**src/rtl/tt_sweep_pkg.sv**
```systemverilog
// tt_sweep_pkg: shared FSM state type and sizing constants for the truth-table sweeper
package tt_sweep_pkg;
  typedef enum logic [1:0] {IDLE, RUN, DONE} state_e;
  localparam int VEC_W   = 4;
  localparam int NUM_VEC = 16;
  localparam int ERR_W   = 5;
endpackage

```
**src/rtl/truth_table_sweeper_if.sv**
```systemverilog
// truth_table_sweeper_if: stimulus, response and status signals between the sweeper and the circuit/board
// master: sweeper side (drives a..d, x/y, status; receives start and circuit outputs)
// slave : environment side (drives start and circuit outputs; observes everything else)
// TT_SWEEP_XNOR_EN adds x, y and h_in for the NOR-built XNOR circuit.
interface truth_table_sweeper_if;
  import tt_sweep_pkg::*;
  logic             start;
  logic             a, b, c, d;
  logic             f_in, g_in;
  logic             busy, done, pass;
  logic [ERR_W-1:0] err_count;
  logic             fail_valid;
  logic [VEC_W-1:0] first_fail_vec;
`ifdef TT_SWEEP_XNOR_EN
  logic             x, y, h_in;
  modport master (input start, f_in, g_in, h_in,
                  output a, b, c, d, x, y, busy, done, pass, err_count, fail_valid, first_fail_vec);
  modport slave  (output start, f_in, g_in, h_in,
                  input a, b, c, d, x, y, busy, done, pass, err_count, fail_valid, first_fail_vec);
`else
  modport master (input start, f_in, g_in,
                  output a, b, c, d, busy, done, pass, err_count, fail_valid, first_fail_vec);
  modport slave  (output start, f_in, g_in,
                  input a, b, c, d, busy, done, pass, err_count, fail_valid, first_fail_vec);
`endif
endinterface

```
**src/rtl/tt_sweep_golden.sv**
```systemverilog
// tt_sweep_golden: combinational reference for F and G (and H under TT_SWEEP_XNOR_EN)
// vec = {A,B,C,D}, A is the MSB; h_exp is the XNOR of vec[1] and vec[0].
module tt_sweep_golden
  import tt_sweep_pkg::*;
(
  input  logic [VEC_W-1:0] vec,
`ifdef TT_SWEEP_XNOR_EN
  output logic             h_exp,
`endif
  output logic             f_exp,
  output logic             g_exp
);
  logic abc;
  assign abc   = vec[3] & vec[2] & vec[1];
  assign f_exp = (~vec[3] & vec[0]) | abc;
  assign g_exp = (~vec[3] & ~vec[0]) | abc;
`ifdef TT_SWEEP_XNOR_EN
  assign h_exp = ~(vec[1] ^ vec[0]);
`endif
endmodule

```
**src/rtl/truth_table_sweeper.sv**
```systemverilog
// truth_table_sweeper: drives all 16 {a,b,c,d} vectors, samples the circuit after SETTLE extra cycles and checks it
// Ports: clk, rst (async active-high), bus (truth_table_sweeper_if.master).
// SETTLE (0..15): extra hold cycles per vector before sampling.
// TT_SWEEP_XNOR_EN: also drives x/y and checks h_in against the XNOR reference.
module truth_table_sweeper
  import tt_sweep_pkg::*;
#(
  parameter int unsigned SETTLE = 1
) (
  input logic                   clk,
  input logic                   rst,
  truth_table_sweeper_if.master bus
);
  localparam logic [3:0]       SETTLE_C = 4'(SETTLE);
  localparam logic [VEC_W-1:0] LAST_VEC = VEC_W'(NUM_VEC - 1);
  state_e           state_q, state_d;
  logic [VEC_W-1:0] vec_q, vec_d, first_q, first_d;
  logic [3:0]       cnt_q, cnt_d;
  logic [ERR_W-1:0] err_q, err_d;
  logic             fv_q, fv_d;
  logic             f_exp, g_exp, mis;
`ifdef TT_SWEEP_XNOR_EN
  logic             h_exp;
  tt_sweep_golden u_golden (.vec(vec_q), .h_exp(h_exp), .f_exp(f_exp), .g_exp(g_exp));
  assign mis = (bus.f_in != f_exp) | (bus.g_in != g_exp) | (bus.h_in != h_exp);
  assign bus.x = vec_q[1];
  assign bus.y = vec_q[0];
`else
  tt_sweep_golden u_golden (.vec(vec_q), .f_exp(f_exp), .g_exp(g_exp));
  assign mis = (bus.f_in != f_exp) | (bus.g_in != g_exp);
`endif
  // a vector counts once however many outputs mismatch; vec holds at 15 into DONE
  always_comb begin
    state_d = state_q;
    vec_d   = vec_q;
    cnt_d   = cnt_q;
    err_d   = err_q;
    fv_d    = fv_q;
    first_d = first_q;
    if (state_q != RUN) begin
      if (bus.start) begin
        state_d = RUN;
        vec_d   = '0;
        cnt_d   = '0;
        err_d   = '0;
        fv_d    = 1'b0;
        first_d = '0;
      end
    end else if (cnt_q == SETTLE_C) begin
      cnt_d   = '0;
      err_d   = err_q + ERR_W'(mis);
      fv_d    = fv_q | mis;
      first_d = (mis && !fv_q) ? vec_q : first_q;
      vec_d   = (vec_q == LAST_VEC) ? vec_q : vec_q + 1'b1;
      state_d = (vec_q == LAST_VEC) ? DONE : RUN;
    end else begin
      cnt_d = cnt_q + 1'b1;
    end
  end
  always_ff @(posedge clk or posedge rst) begin
    if (rst) begin
      state_q <= IDLE;
      vec_q   <= '0;
      cnt_q   <= '0;
      err_q   <= '0;
      fv_q    <= 1'b0;
      first_q <= '0;
    end else begin
      state_q <= state_d;
      vec_q   <= vec_d;
      cnt_q   <= cnt_d;
      err_q   <= err_d;
      fv_q    <= fv_d;
      first_q <= first_d;
    end
  end
  assign {bus.a, bus.b, bus.c, bus.d} = vec_q;
  assign bus.busy           = state_q == RUN;
  assign bus.done           = state_q == DONE;
  assign bus.pass           = (state_q == DONE) && (err_q == '0);
  assign bus.err_count      = err_q;
  assign bus.fail_valid     = fv_q;
  assign bus.first_fail_vec = first_q;
endmodule
```
**src/flat_wrapper.sv**
```systemverilog
// flat-port wrapper written by rule: the top's interface ports become plain ports
module truth_table_sweeper_flat import tt_sweep_pkg::*;
#(
  parameter int unsigned SETTLE = 1
)
  (clk, rst, bus_start, bus_f_in, bus_g_in, bus_a, bus_b, bus_c, bus_d, bus_busy, bus_done, bus_pass, bus_err_count, bus_fail_valid, bus_first_fail_vec);
  truth_table_sweeper_if bus_i ();
  input logic clk;
  input logic rst;
  input wire logic [$bits(bus_i.start)-1:0] bus_start;
  input wire logic [$bits(bus_i.f_in)-1:0] bus_f_in;
  input wire logic [$bits(bus_i.g_in)-1:0] bus_g_in;
  output wire logic [$bits(bus_i.a)-1:0] bus_a;
  output wire logic [$bits(bus_i.b)-1:0] bus_b;
  output wire logic [$bits(bus_i.c)-1:0] bus_c;
  output wire logic [$bits(bus_i.d)-1:0] bus_d;
  output wire logic [$bits(bus_i.busy)-1:0] bus_busy;
  output wire logic [$bits(bus_i.done)-1:0] bus_done;
  output wire logic [$bits(bus_i.pass)-1:0] bus_pass;
  output wire logic [$bits(bus_i.err_count)-1:0] bus_err_count;
  output wire logic [$bits(bus_i.fail_valid)-1:0] bus_fail_valid;
  output wire logic [$bits(bus_i.first_fail_vec)-1:0] bus_first_fail_vec;
  assign bus_i.start = bus_start;
  assign bus_i.f_in = bus_f_in;
  assign bus_i.g_in = bus_g_in;
  assign bus_a = bus_i.a;
  assign bus_b = bus_i.b;
  assign bus_c = bus_i.c;
  assign bus_d = bus_i.d;
  assign bus_busy = bus_i.busy;
  assign bus_done = bus_i.done;
  assign bus_pass = bus_i.pass;
  assign bus_err_count = bus_i.err_count;
  assign bus_fail_valid = bus_i.fail_valid;
  assign bus_first_fail_vec = bus_i.first_fail_vec;
  truth_table_sweeper #(.SETTLE(SETTLE)) u_core (.clk(clk), .rst(rst), .bus(bus_i));
endmodule
```
**config.mk**
```make
export PLATFORM = asap7
export DESIGN_NAME = truth_table_sweeper_flat
export DESIGN_NICKNAME = d
export VERILOG_FILES = /design/src/rtl/tt_sweep_pkg.sv /design/src/rtl/truth_table_sweeper_if.sv /design/src/rtl/tt_sweep_golden.sv /design/src/rtl/truth_table_sweeper.sv /design/src/flat_wrapper.sv
export SDC_FILE = /design/constraint.sdc
export NUM_CORES = 1
export LEC_CHECK = 0
export ABC_AREA = 1
export BUFFER_PORTS_ARGS = -buffer_cell BUFx2_ASAP7_75t_R
export CAP_MARGIN = 15
export CORE_UTILIZATION = 57
export CORNER = BC
export CTS_CLUSTER_SIZE = 10
export DETAILED_ROUTE_END_ITERATION = 16
export PLACE_DENSITY = 0.81
export SYNTH_ARGS = -nofsm -noshare
export SYNTH_HDL_FRONTEND = slang
export SYNTH_SLANG_ARGS = --single-unit
```
**constraint.sdc**
```tcl
# times in ps, capacitances in fF
create_clock -name clk -period 238 [get_ports clk]
set_input_delay 35.7 -clock clk [delete_from_list [all_inputs] [get_ports clk]]
set_output_delay 35.7 -clock clk [all_outputs]
set_load 2 [all_outputs]
```
* Word level (Yosys, flattened, before mapping) *
Index checks and enable logic that the tools add are counted.

storage, ports and cells
  input port bits = 5
  bits in registers = 20

cells by class
  eq/ne operators = 9
  reductions and logical operators = 9
  bitwise gates (word level) = 10
  add/sub/neg operators = 3
  multiplexer cells = 19

operators with widths
  kind                 count
  $mux 4               9
  $mux 5               3
  $add 4x1->4 const B  2
  $mux 2               4
  $reduce_and 3->1     2
  $add 5x1->5          1
  $logic_not 5->1      1
  $and 1x1->1          4
  $eq 4x1->1 const B   1
  $eq 4x4->1 const B   1
  $ne 2x1->1 const B   2
  $or 1x1->1           4
  $reduce_bool 2->1    2
  $mux 1               3
  $eq 2x1->1 const B   1
  $eq 2x2->1 const B   1
  $logic_and 1x1->1    2
  $ne 1x1->1           2
  $ne 2x2->1 const B   1
  $not 1->1            2
  $reduce_and 2->1     1
  $logic_not 1->1      1

* Depth between registers and ports, before layout *
Gate-level depths: netlist of run 1.

  depth after elaboration = 9
  mapped depth = 11
  gate-level depth less buffers = 10

* Hierarchy *
From an unflattened synthesis of run 1, not the netlist that was laid out.

unflattened totals
  cell total of the unflattened synthesis = 148
  area total of the unflattened synthesis = 19.158 um^2

by module, submodules not included
  module               area each (um^2)  sequential area each (um^2)  cells each  times used
  truth_table_sweeper  18.502            7.582                        140         1
  tt_sweep_golden      0.656             0.000                        8           1

* Least setup slack after synthesis of run 1 *
OpenSTA, ideal clock, no wires.

  kind = reg-to-reg
  start point = register u_core.state_q[1]
  end point = register u_core.first_q[0], in the netlist u_core.bus.first_fail_vec[0]
  slack = 30.5 ps
  cell stages (with the launch flop) = 10
  data arrival time = 192.2 ps
  library setup time = 15.3 ps
  cells stage by stage = DFFASRHQNx1 INVx3 NOR2x2 NOR2x2 AOI21x1 INVx2 AOI21x1 NAND2x2 OR2x2 OAI21x1

between the ends
  cells in the longest elaborated chain, start to end = 3
  elaborated cells between the ends (all ways) = 6

ends and longest elaborated chain
  element                                                                  line                       text
  from (decl)                                                              truth_table_sweeper.sv:16  state_e state_q, state_d;
  from (signal assigned)                                                   truth_table_sweeper.sv:69  state_q <= state_d;
  $ne 2x1->1 *                                                             truth_table_sweeper.sv:40  if (state_q != RUN) begin
  $ne 2x2->1 (no source line) / $reduce_bool 2->1 (equally long branches)  -
  $reduce_and 3->1 (no source line)                                        -
  to (signal assigned)                                                     truth_table_sweeper.sv:74  first_q <= first_d;
  to (decl)                                                                truth_table_sweeper.sv:17  logic [VEC_W-1:0] vec_q, vec_d, first_q, first_d;

Every way passes the cells marked *; elsewhere a longest branch is shown, timed or not.
A chain may end at the register's enable or synchronous reset.

* Worst setup path after layout of run 1 *
  start point = register u_core.vec_q[3]
  end point = register u_core.first_q[0], in the netlist u_core.bus.first_fail_vec[0]

between the ends
  cells in the longest elaborated chain, start to end = 8
  elaborated cells between the ends (all ways) = 13

ends and longest elaborated chain
  element                                          line                                                                 text
  from (decl)                                      truth_table_sweeper.sv:17
  from (signal assigned)                           truth_table_sweeper.sv:70                                            vec_q <= vec_d;
  $and 1x1->1 / $not 1->1 (equally long branches)  tt_sweep_golden.sv:14, tt_sweep_golden.sv:15, tt_sweep_golden.sv:16
  $and 1x1->1, on equally long branches            tt_sweep_golden.sv:14, tt_sweep_golden.sv:15, tt_sweep_golden.sv:16
  $or 1x1->1, on equally long branches             tt_sweep_golden.sv:15, tt_sweep_golden.sv:16
  $ne 1x1->1                                       truth_table_sweeper.sv:30                                            assign mis = (bus.f_in != f_exp) | (bus.g_in != g_exp);
  $or 1x1->1 *                                     truth_table_sweeper.sv:30
  $logic_and 1x1->1 *                              truth_table_sweeper.sv:53                                            first_d = (mis && !fv_q) ? vec_q : first_q;
  $reduce_bool 2->1 (no source line) *             -
  $reduce_and 3->1 (no source line) *              -

Marked as above.

==> results of run 1 <==
final timing paths:
| kind | to | cells past startpoint | startpoint | slack (ps) |
|---|---|---|---|---|
| worst max-delay path | u_core.bus.first_fail_vec[0]$_DFFE_PP0P_ | 8 | u_core.vec_q[3]$_DFFE_PP0P_ | 16 |
| worst min-delay path | u_core.cnt_q[0]$_DFFE_PP0P_ | 3 | bus_start | 25 |
| worst max register to register | u_core.bus.first_fail_vec[0]$_DFFE_PP0P_ | 8 | u_core.vec_q[3]$_DFFE_PP0P_ | 16 |
| worst min register to register | u_core.bus.first_fail_vec[0]$_DFFE_PP0P_ | 1 | u_core.bus.first_fail_vec[0]$_DFFE_PP0P_ | 41 |
| max in group asynchronous | u_core.vec_q[3]$_DFFE_PP0P_ | 2 | rst | 191 |
| min in group asynchronous | u_core.bus.err_count[0]$_DFFE_PP0P_ | 2 | rst | 26 |
worst max-delay path: cells and delay by family (launching register included):
kind / cells / cell delay [ps]
and+or+nand+nor: 5 / 92
DFF: 1 / 64
AOI/OAI and AO/OA: 2 / 33
xor gates and xnor gates: 1 / 20
per-layer routing:
layer	wire length, um	part of all wire [%]	vias up
M1	-	-	519
M2	114	34	695
M3	171	52	70
M4	32	9.6	19
M5	14	4.2	0
M6	0	0	0
M7	0	0	-
state kept, by name, indices dropped and copies added, names as in the netlist:
signal	cells
u_core.state_q	2
u_core.bus.first_fail_vec	4
u_core.bus.err_count	5
u_core.vec_q	4
u_core.bus.fail_valid	1
u_core.cnt_q	4
cells by family after synthesis:
| group | share of synthesized area, % |
|---|---|
| AND/OR/NAND/NOR | 35.2 |
| XOR/XNOR | 0.932 |
| buffers and inverters | 9.25 |
| AO/OA/AOI/OAI | 14.0 |
| flip-flops | 40.4 |
| other | 0.233 |
cells in the final DEF, fill, tap and decap left out:
| cell | n |
|---|---|
| AND2x2 | 5 |
| AND3x1 | 7 |
| AND4x1 | 2 |
| AO21x1 | 11 |
| AOI21x1 | 4 |
| BUFx2 | 24 |
| BUFx3 | 2 |
| BUFx8 | 1 |
| DFFASRHQNx1 | 20 |
| INVx1 | 28 |
| INVx2 | 3 |
| INVx3 | 1 |
| NAND2x1 | 17 |
| NAND2x2 | 3 |
| NAND3x1 | 7 |
| NOR2x1 | 12 |
| NOR2x2 | 3 |
| NOR3x1 | 2 |
| OA21x2 | 6 |
| OAI21x1 | 5 |
| OR2x2 | 1 |
| OR4x1 | 4 |
| TIEHIx1 | 20 |
| XOR2x1 | 1 |
area by class of cell:
| cell class | instances | area, sq um |
|---|---|---|
| tap | 40 | 1.17 |
| inverter | 32 | 1.47 |
| multi-input combinational | 90 | 9.40 |
| sequential | 20 | 7.58 |
| timing repair buffer | 23 | 1.71 |
| clock buffer | 4 | 0.394 |
| fill | 162 | 8.02 |
| tie | 20 | 0.875 |
stage by stage:
stage	util, %	hold slack (ps)
CTS	73.8	24.4
global placement	72.5	38.8
floorplan	-	36.8
global route	73.8	24.0
finish	73.8	24.5
detailed placement	72.5	39.6
report_power, final:
group	leakage (nW)	internal, W	switching, W	total (W)
registers	2.13	0.000165	0.0000523	0.000217
clock network	0.283	0.0000361	0.0000409	0.0000770
logic	8.42	0.000169	0.000269	0.000437
total	10.8	0.000370	0.000362	0.000732
==> impl_metrics.toml, run 1 <==
[sta]
rsz0062_at_grt = "no"
clock_skew_ps = 2.75
drv_slew = 0
max_slew_margin_pct = 61.2
finalHoldViolCount = 0
setup_ws_ps = 16.2
post-route-period-util_pct = 93.2
period_needed_ps = 222
setup_violations = 0
fmax_mhz = 4510
finalSetupTns_ps = 0
tightest_slew_ps = 124

[clock_network]
htree_levels = 1
ctsResizeCount = 0
cts.sinks = 20
cts_tree = "built"
clk_pin_slew_ps = 26
clkLatencyLatePin_ps = 35
postCtsSetupRepairBufs = 0
hold_buffers = 0
numCtsBuffers = 3
cts_buffer_depth = 2
cts-root-buf = "BUFx2"

[place]
place_ws_ps = 19.2
gp_congestion = 0.512
place_area_sq_um = 22.2
dp_cells = 225
port_buffers = 21
dp.final_hpwl_um = 264

[synth]
synth.avg_cell_area_sq_um = 0.129
ys.flop_type = "DFFASRHQNx1"
ys_seq_area_share_pct = 40.4
ys_ff_latch = 20
synth_top_area_share_pct = 40.4
synth_area_leaders = "DFFASRHQNx1 40%, NAND2x1 7.9%, INVx1 6.5%"
synth_cell_types = 22
ys_warn_count = 1
yosysMostFrequentCell = "INVx1"
yosysTopAreaCell = "DFFASRHQNx1"
async_flop_share_pct = 100
synthTopCellsByCount = "28 x INVx1, 20 x DFFASRHQNx1, 17 x NAND2x1"
synthesis.area_sq_um = 18.8
synthCells = 146

[finish]
fin_cells = 229
fin_area_sq_um = 22.6
layout-drive-gt1-share_pct = 25.9
num-nets-final = 195
antenna_cells = 0
area_delta_synth_final_pct = 20.4

[flow_run]
drv_cap = 0

[route]
drt_first_pass_iters = 3
antenna_left = 0
drcViolationCount = 0
first_iter_violations = 34
vias = 1303
wl_per_cell_um = 1.45
via_per_inst = 5.69
drt_wl_total_um = 332

[setup_path]
crit_path_end_kind = "register"
crit_type = "reg -> reg"
critPathMostFrequentCell = "NAND2x2"
critPathMaxFanout = 7
start_kind = "register"
cp_slowest_cell = "DFFASRHQNx1"
cp_data_arrival_time_ps = 246
cp_cell_sequence = "NOR2x1, NAND2x2, NAND2x1, XOR2x1, AOI21x1, NAND2x2, OR2x2, OAI21x1"
cp.required_ps = 263
cpPeakStageDelay_ps = 64

[power]
p_total_w = 0.000732
p_leak_nw = 10.8
ir_drop_v = 0.0145
pwr_density_cell_nw_per_um2 = 32400

[floorplanning]
fp.dieH_um = 7.74
start_util_pct = 61.3
io_pins = 22
rows = 20
core_sq_um = 30.6
dieArea_sq_um = 59.9
die_w_um = 7.74

[global_routing]
grt_util_m2_pct = 16.4
grt_start_max_net_pins = 21
grt_pass1_wl_um = 587
grt_usage_pct = 7.69
grt.m4_usage_pct = 2.52
grt_util_m3_pct = 15.7
grt.busiest_layer = "M2"
grt_pass1_vias = 1304
grt_overflow = 0

[outcome]
status = "finished, final reports clean"

[hold_path]
worst_hold_path_type = "in -> reg"
No activity file was read; power rests on OpenSTA's default activity.
==> run 2: changes to the inputs <==
--- a/config.mk
+++ b/config.mk
@@ -8,11 +8,12 @@
 export ABC_AREA = 1
 export BUFFER_PORTS_ARGS = -buffer_cell BUFx2_ASAP7_75t_R
 export CAP_MARGIN = 15
-export CORE_UTILIZATION = 57
+export CORE_UTILIZATION = 61
 export CORNER = BC
 export CTS_CLUSTER_SIZE = 10
 export DETAILED_ROUTE_END_ITERATION = 16
-export PLACE_DENSITY = 0.81
+export PLACE_DENSITY = 0.86
+export SETUP_SLACK_MARGIN = 15.0
 export SYNTH_ARGS = -nofsm -noshare
 export SYNTH_HDL_FRONTEND = slang
 export SYNTH_SLANG_ARGS = --single-unit
==> constraint.sdc (replaced) <==
# times in ps, capacitances in fF
create_clock -name clk -period 260 [get_ports clk]
set_input_delay 39 -clock clk [delete_from_list [all_inputs] [get_ports clk]]
set_output_delay 39 -clock clk [all_outputs]
set_load 2 [all_outputs]
==> run 2 against run 1 <==
- final cell count decreased by 0.44%
- power decreased by 9.1%
- global-route usage decreased by 0.40 points
- critical path type unchanged
- highest routed layer unchanged
==> impl_metrics.toml, run 2 (synthesis results as in run 1) <==
[outcome]
status = "finished, final reports clean"

[clock_network]
postCtsSetupRepairBufs = 0
ctsResizeCount = 0
cts_tree = "built"
cts.sinks = 20
clk_pin_slew_ps = 26
cts_buffer_depth = 2
htree_levels = 1
numCtsBuffers = 3
hold_buffers = 0
cts-root-buf = "BUFx2"
clkLatencyLatePin_ps = 35

[place]
place_area_sq_um = 22.1
dp.final_hpwl_um = 262
gp_congestion = 0.513
port_buffers = 21

[global_routing]
grt_usage_pct = 7.29
grt.busiest_layer = "M3"
grt_overflow = 0
grt.m4_usage_pct = 2.23
grt_pass1_wl_um = 557
grt_start_max_net_pins = 21
grt_util_m2_pct = 15.3
grt_util_m3_pct = 15.5
grt_pass1_vias = 1277

[sta]
setup_violations = 0
finalHoldViolCount = 0
clock_skew_ps = 3.19
fmax_mhz = 4500
drv_slew = 0
period_needed_ps = 222
finalSetupTns_ps = 0
post-route-period-util_pct = 85.5
rsz0062_at_grt = "no"
tightest_slew_ps = 118
max_slew_margin_pct = 63.1

[hold_path]
worst_hold_path_type = "in -> reg"

[power]
clkPwrFrac_pct = 10.3
comb_power_share_pct = 60.1
p_leak_nw = 10.8
netSwitchingPower_w = 0.000330
p_seq_share_pct = 29.7
pwr_density_cell_nw_per_um2 = 29600
p_total_w = 0.000665
netSwitchingFraction_pct = 49.7
ir_drop_v = 0.0187
p_int_w = 0.000335

[setup_path]
cp_data_arrival_time_ps = 245
cp-startpoint = "u_core.vec_q[3]$_DFFE_PP0P_"
start_kind = "register"
r2r_start = "u_core.vec_q[3]$_DFFE_PP0P_"
cp.required_ps = 283
crit_type = "reg -> reg"
r2r-end = "u_core.bus.first_fail_vec[0]$_DFFE_PP0P_"
timing.critical_path.to = "u_core.bus.first_fail_vec[0]$_DFFE_PP0P_"
rrSetupSlack_ps = 38
critPathMaxFanout = 7
reg2reg_depth = 8
crit_path_end_kind = "register"

[route]
antenna_left = 0
first_iter_violations = 36
drt_first_pass_iters = 4
via_per_inst = 5.76
drcViolationCount = 0
wl_per_cell_um = 1.41
vias = 1313
drt_wl_total_um = 321

[floorplanning]
core_sq_um = 29.7
io_pins = 22
start_util_pct = 63.1
dieArea_sq_um = 56.9
fp.dieH_um = 7.55
die_w_um = 7.55
rows = 20

[finish]
fin_area_sq_um = 22.5
layout-drive-gt1-share_pct = 25.5
final_cell_mix = "28 x INVx1, 24 x BUFx2, 20 x DFFASRHQNx1, 20 x TIEHIx1, 17 x NAND2x1"
fin_util_pct = 75.7
num-nets-final = 194
layout_commonest_cell = "INVx1"
largest_reg_flops = 5
area_delta_synth_final_pct = 20.0
antenna_cells = 0

[flow_run]
drv_cap = 0
==> run 2: changes by cell type in the layout (fill, tap and decap cells not counted) <==
cell,delta
BUFx3,-1
==> run 2: worst min-delay path by stage <==
stage / start / to / depth (start not counted)
finish: bus_start / u_core.cnt_q[0]$_DFFE_PP0P_ / 3
global placement: u_core.bus.first_fail_vec[0]$_DFFE_PP0P_ / u_core.bus.first_fail_vec[0]$_DFFE_PP0P_ / 1
CTS: bus_start / u_core.cnt_q[0]$_DFFE_PP0P_ / 3
global route: bus_start / u_core.cnt_q[0]$_DFFE_PP0P_ / 3
floorplan: u_core.bus.first_fail_vec[0]$_DFFE_PP0P_ / u_core.bus.first_fail_vec[0]$_DFFE_PP0P_ / 1
detailed placement: u_core.bus.first_fail_vec[0]$_DFFE_PP0P_ / u_core.bus.first_fail_vec[0]$_DFFE_PP0P_ / 1
==> run 2: routing by layer <==
metal,wire (um),vias to the layer above
M5,12,0
M4,25,18
M7,0,-
M6,0,0
M1,-,518
M2,111,705
M3,171,72
==> run 2: power by group through the flow <==
stage	logic, W	registers [W]	clock network [W]
final	0.000400	0.000197	0.0000684
after global routing	0.000417	0.000201	0.0000721
after CTS	0.000401	0.000198	0.0000686
after detailed placement	0.000399	0.000201	0
after global placement	0.000394	0.000199	0
after floorplan	0.000338	0.000193	0
==> run 2: worst max-delay path, cell delays in order (launching register included) <==
cell and delay (ps):
DFFASRHQNx1 63, NOR2x1 21, NAND2x2 17, NAND2x1 11
XOR2x1 19, AOI21x1 27, NAND2x2 20, OR2x2 23
OAI21x1 6
==> run 2: metrics by stage <==
| step | setup slack [ps] | instances | hold slack [ps] |
|---|---|---|---|
| detailed placement | 39.6 | 224 | 38.9 |
| global placement | 43.8 | 224 | 38.3 |
| global route | 30.4 | 228 | 28.0 |
| finish | 37.7 | 228 | 28.1 |
| floorplan | 52.5 | 165 | 36.8 |
| CTS | 37.6 | 228 | 28.5 |
==> run 2: layout make-up <==
cell class	instances	area, sq um
Timing Repair Buffer	22	1.62
Clock buffer	4	0.394
Tap cell	40	1.17
Fill cell	158	7.23
Inverter	32	1.47
Tie cell	20	0.875
Multi-Input combinational cell	90	9.40
Sequential cell	20	7.58
==> run 3: changes to the inputs <==
--- a/config.mk
+++ b/config.mk
@@ -12,7 +12,8 @@
 export CORNER = BC
 export CTS_CLUSTER_SIZE = 10
 export DETAILED_ROUTE_END_ITERATION = 16
-export PLACE_DENSITY = 0.86
+export MAX_ROUTING_LAYER = M5
+export PLACE_DENSITY = 0.88
 export SETUP_SLACK_MARGIN = 15.0
 export SYNTH_ARGS = -nofsm -noshare
 export SYNTH_HDL_FRONTEND = slang
==> run 3 against run 2 <==
- clock power down 18%
- clock-buffer cell count down 1
- die area unchanged
- first-iteration DRC count down 11%
- core utilization down 0.34 points
- critical path type unchanged
==> impl_metrics.toml, run 3 (synthesis results as in run 1) <==
[sta]
rsz0062_at_grt = "no"
setup_violations = 0
finalHoldViolCount = 0
tightest_slew_ps = 120
period_needed_ps = 225
clock_skew_ps = 3.33
drv_slew = 0
fmax_mhz = 4450
max_slew_margin_pct = 62.4
post-route-period-util_pct = 86.5
hold_slack_ps = 27.4
finalSetupTns_ps = 0

[clock_network]
cts_tree = "built"
htree_levels = 1
clk_pin_slew_ps = 28
ctsResizeCount = 0
cts-root-buf = "BUFx2"
cts.sinks = 20
numCtsBuffers = 3
cts_buffer_depth = 2
clkLatencyLatePin_ps = 36
hold_buffers = 0
postCtsSetupRepairBufs = 0

[floorplanning]
core_sq_um = 29.7
dieArea_sq_um = 56.9
io_pins = 22
fp.dieH_um = 7.55
start_util_pct = 63.1
die_w_um = 7.55
rows = 20

[hold_path]
hold_depth = 3
hold_end = "u_core.cnt_q[0]$_DFFE_PP0P_"
hold_start = "bus_start"
worst_hold_path_type = "in -> reg"

[flow_run]
drv_cap = 0

[power]
ir_drop_v = 0.0177
pwr_density_cell_nw_per_um2 = 29200
p_leak_nw = 10.7

[setup_path]
cp.required_ps = 283
critPathMostFrequentCell = "NAND2x2"
path_buf_inv = 1
reg2reg_depth = 9
critPathMaxFanout = 7
cp_slowest_cell = "DFFASRHQNx1"
cpPeakStageDelay_ps = 64
r2r_start = "u_core.vec_q[3]$_DFFE_PP0P_"
crit_type = "reg -> reg"
cp_cell_sequence = "NOR2x1, NAND2x2, NAND3x1, NAND2x1, INVx1, AOI21x1, NAND2x2, OR2x2, OAI21x1"
r2r-end = "u_core.bus.first_fail_vec[0]$_DFFE_PP0P_"
rrSetupSlack_ps = 35
start_kind = "register"
path_delay_family = "simple AND/OR/NAND/NOR gates"
crit_path_end_kind = "register"
cp_data_arrival_time_ps = 248

[global_routing]
grt_start_max_net_pins = 21
grt_util_m3_pct = 15.6
grt_overflow = 0
grt.busiest_layer = "M2"
grt_usage_pct = 9.85
grt.m4_usage_pct = 1.87
grt_pass1_wl_um = 563
grt_util_m2_pct = 17.2
grt_pass1_vias = 1289

[place]
place_area_sq_um = 22.1
port_buffers = 21
dp.final_hpwl_um = 265
gp_congestion = 0.558
dp_cells = 224

[finish]
area_delta_synth_final_pct = 19.4
final_cell_mix = "28 x INVx1, 24 x BUFx2, 20 x DFFASRHQNx1, 20 x TIEHIx1, 17 x NAND2x1"
layout-drive-gt1-share_pct = 25.5
largest_reg_flops = 5
fin_cells = 228
layout_commonest_cell = "INVx1"
antenna_cells = 0
num-nets-final = 194
fin_area_sq_um = 22.4

[route]
drt_wl_total_um = 335
drcViolationCount = 0
first_iter_violations = 32
antenna_left = 0
drt_first_pass_iters = 3
via_per_inst = 5.78
wl_per_cell_um = 1.47
vias = 1317

[outcome]
status = "finished, final reports clean"
==> run 3: metrics by stage <==
stage / utilization [%] / worst slack (ps) / total power, W
after floorplan: - / 52.5 / 0.000531
after detailed placement: 74.4 / 41.2 / 0.000601
after global routing: 75.3 / 27.8 / 0.000680
after global placement: 74.4 / 44.7 / 0.000593
final: 75.3 / 35.1 / 0.000654
after CTS: 75.3 / 36.0 / 0.000657
==> run 3: power by group <==
group          switching, W   total, W  internal, W
clock network     0.0000382  0.0000562    0.0000179
registers         0.0000462   0.000197     0.000151
logic              0.000250   0.000401     0.000151
total              0.000334   0.000654     0.000320
==> run 3: worst max path at each step <==
| stage | from | to | slack (ps) | cells after the start |
|---|---|---|---|---|
| after floorplan | u_core.state_q[1]$_DFFE_PP0P_ | u_core.bus.first_fail_vec[0]$_DFFE_PP0P_ | 53 | 9 |
| after global placement | u_core.vec_q[3]$_DFFE_PP0P_ | u_core.bus.first_fail_vec[0]$_DFFE_PP0P_ | 45 | 8 |
| after detailed placement | u_core.vec_q[3]$_DFFE_PP0P_ | u_core.bus.first_fail_vec[0]$_DFFE_PP0P_ | 41 | 9 |
| after CTS | u_core.vec_q[3]$_DFFE_PP0P_ | u_core.bus.first_fail_vec[0]$_DFFE_PP0P_ | 36 | 9 |
| after global routing | u_core.vec_q[3]$_DFFE_PP0P_ | u_core.bus.first_fail_vec[0]$_DFFE_PP0P_ | 28 | 9 |
| final | u_core.vec_q[3]$_DFFE_PP0P_ | u_core.bus.first_fail_vec[0]$_DFFE_PP0P_ | 35 | 9 |
==> run 3: worst reg2reg max path: cells and delay by family, from the launching register on <==
kind / cells / stage delay (ps)
buf+inv: 1 / 10
simple gates: 6 / 106
compound gates: 2 / 33
flops: 1 / 64
==> run 3: area by class of cell <==
class                      count  area [sq um]
tap                           40          1.17
inverter                      32          1.47
timing repair buffer          22          1.62
clock inverter                 1        0.0729
tie                           20         0.875
sequential                    20          7.58
multi-input combinational     90          9.40
clock buffer                   3         0.219
fill                         153          7.33
==> run 3: per-layer routing <==
metal  share of wire [%]  routed length [um]
M2                    37                 124
M3                    52                 173
M4                   8.1                  27
M5                   3.0                  10
M6                     0                   0
M7                     0                   0
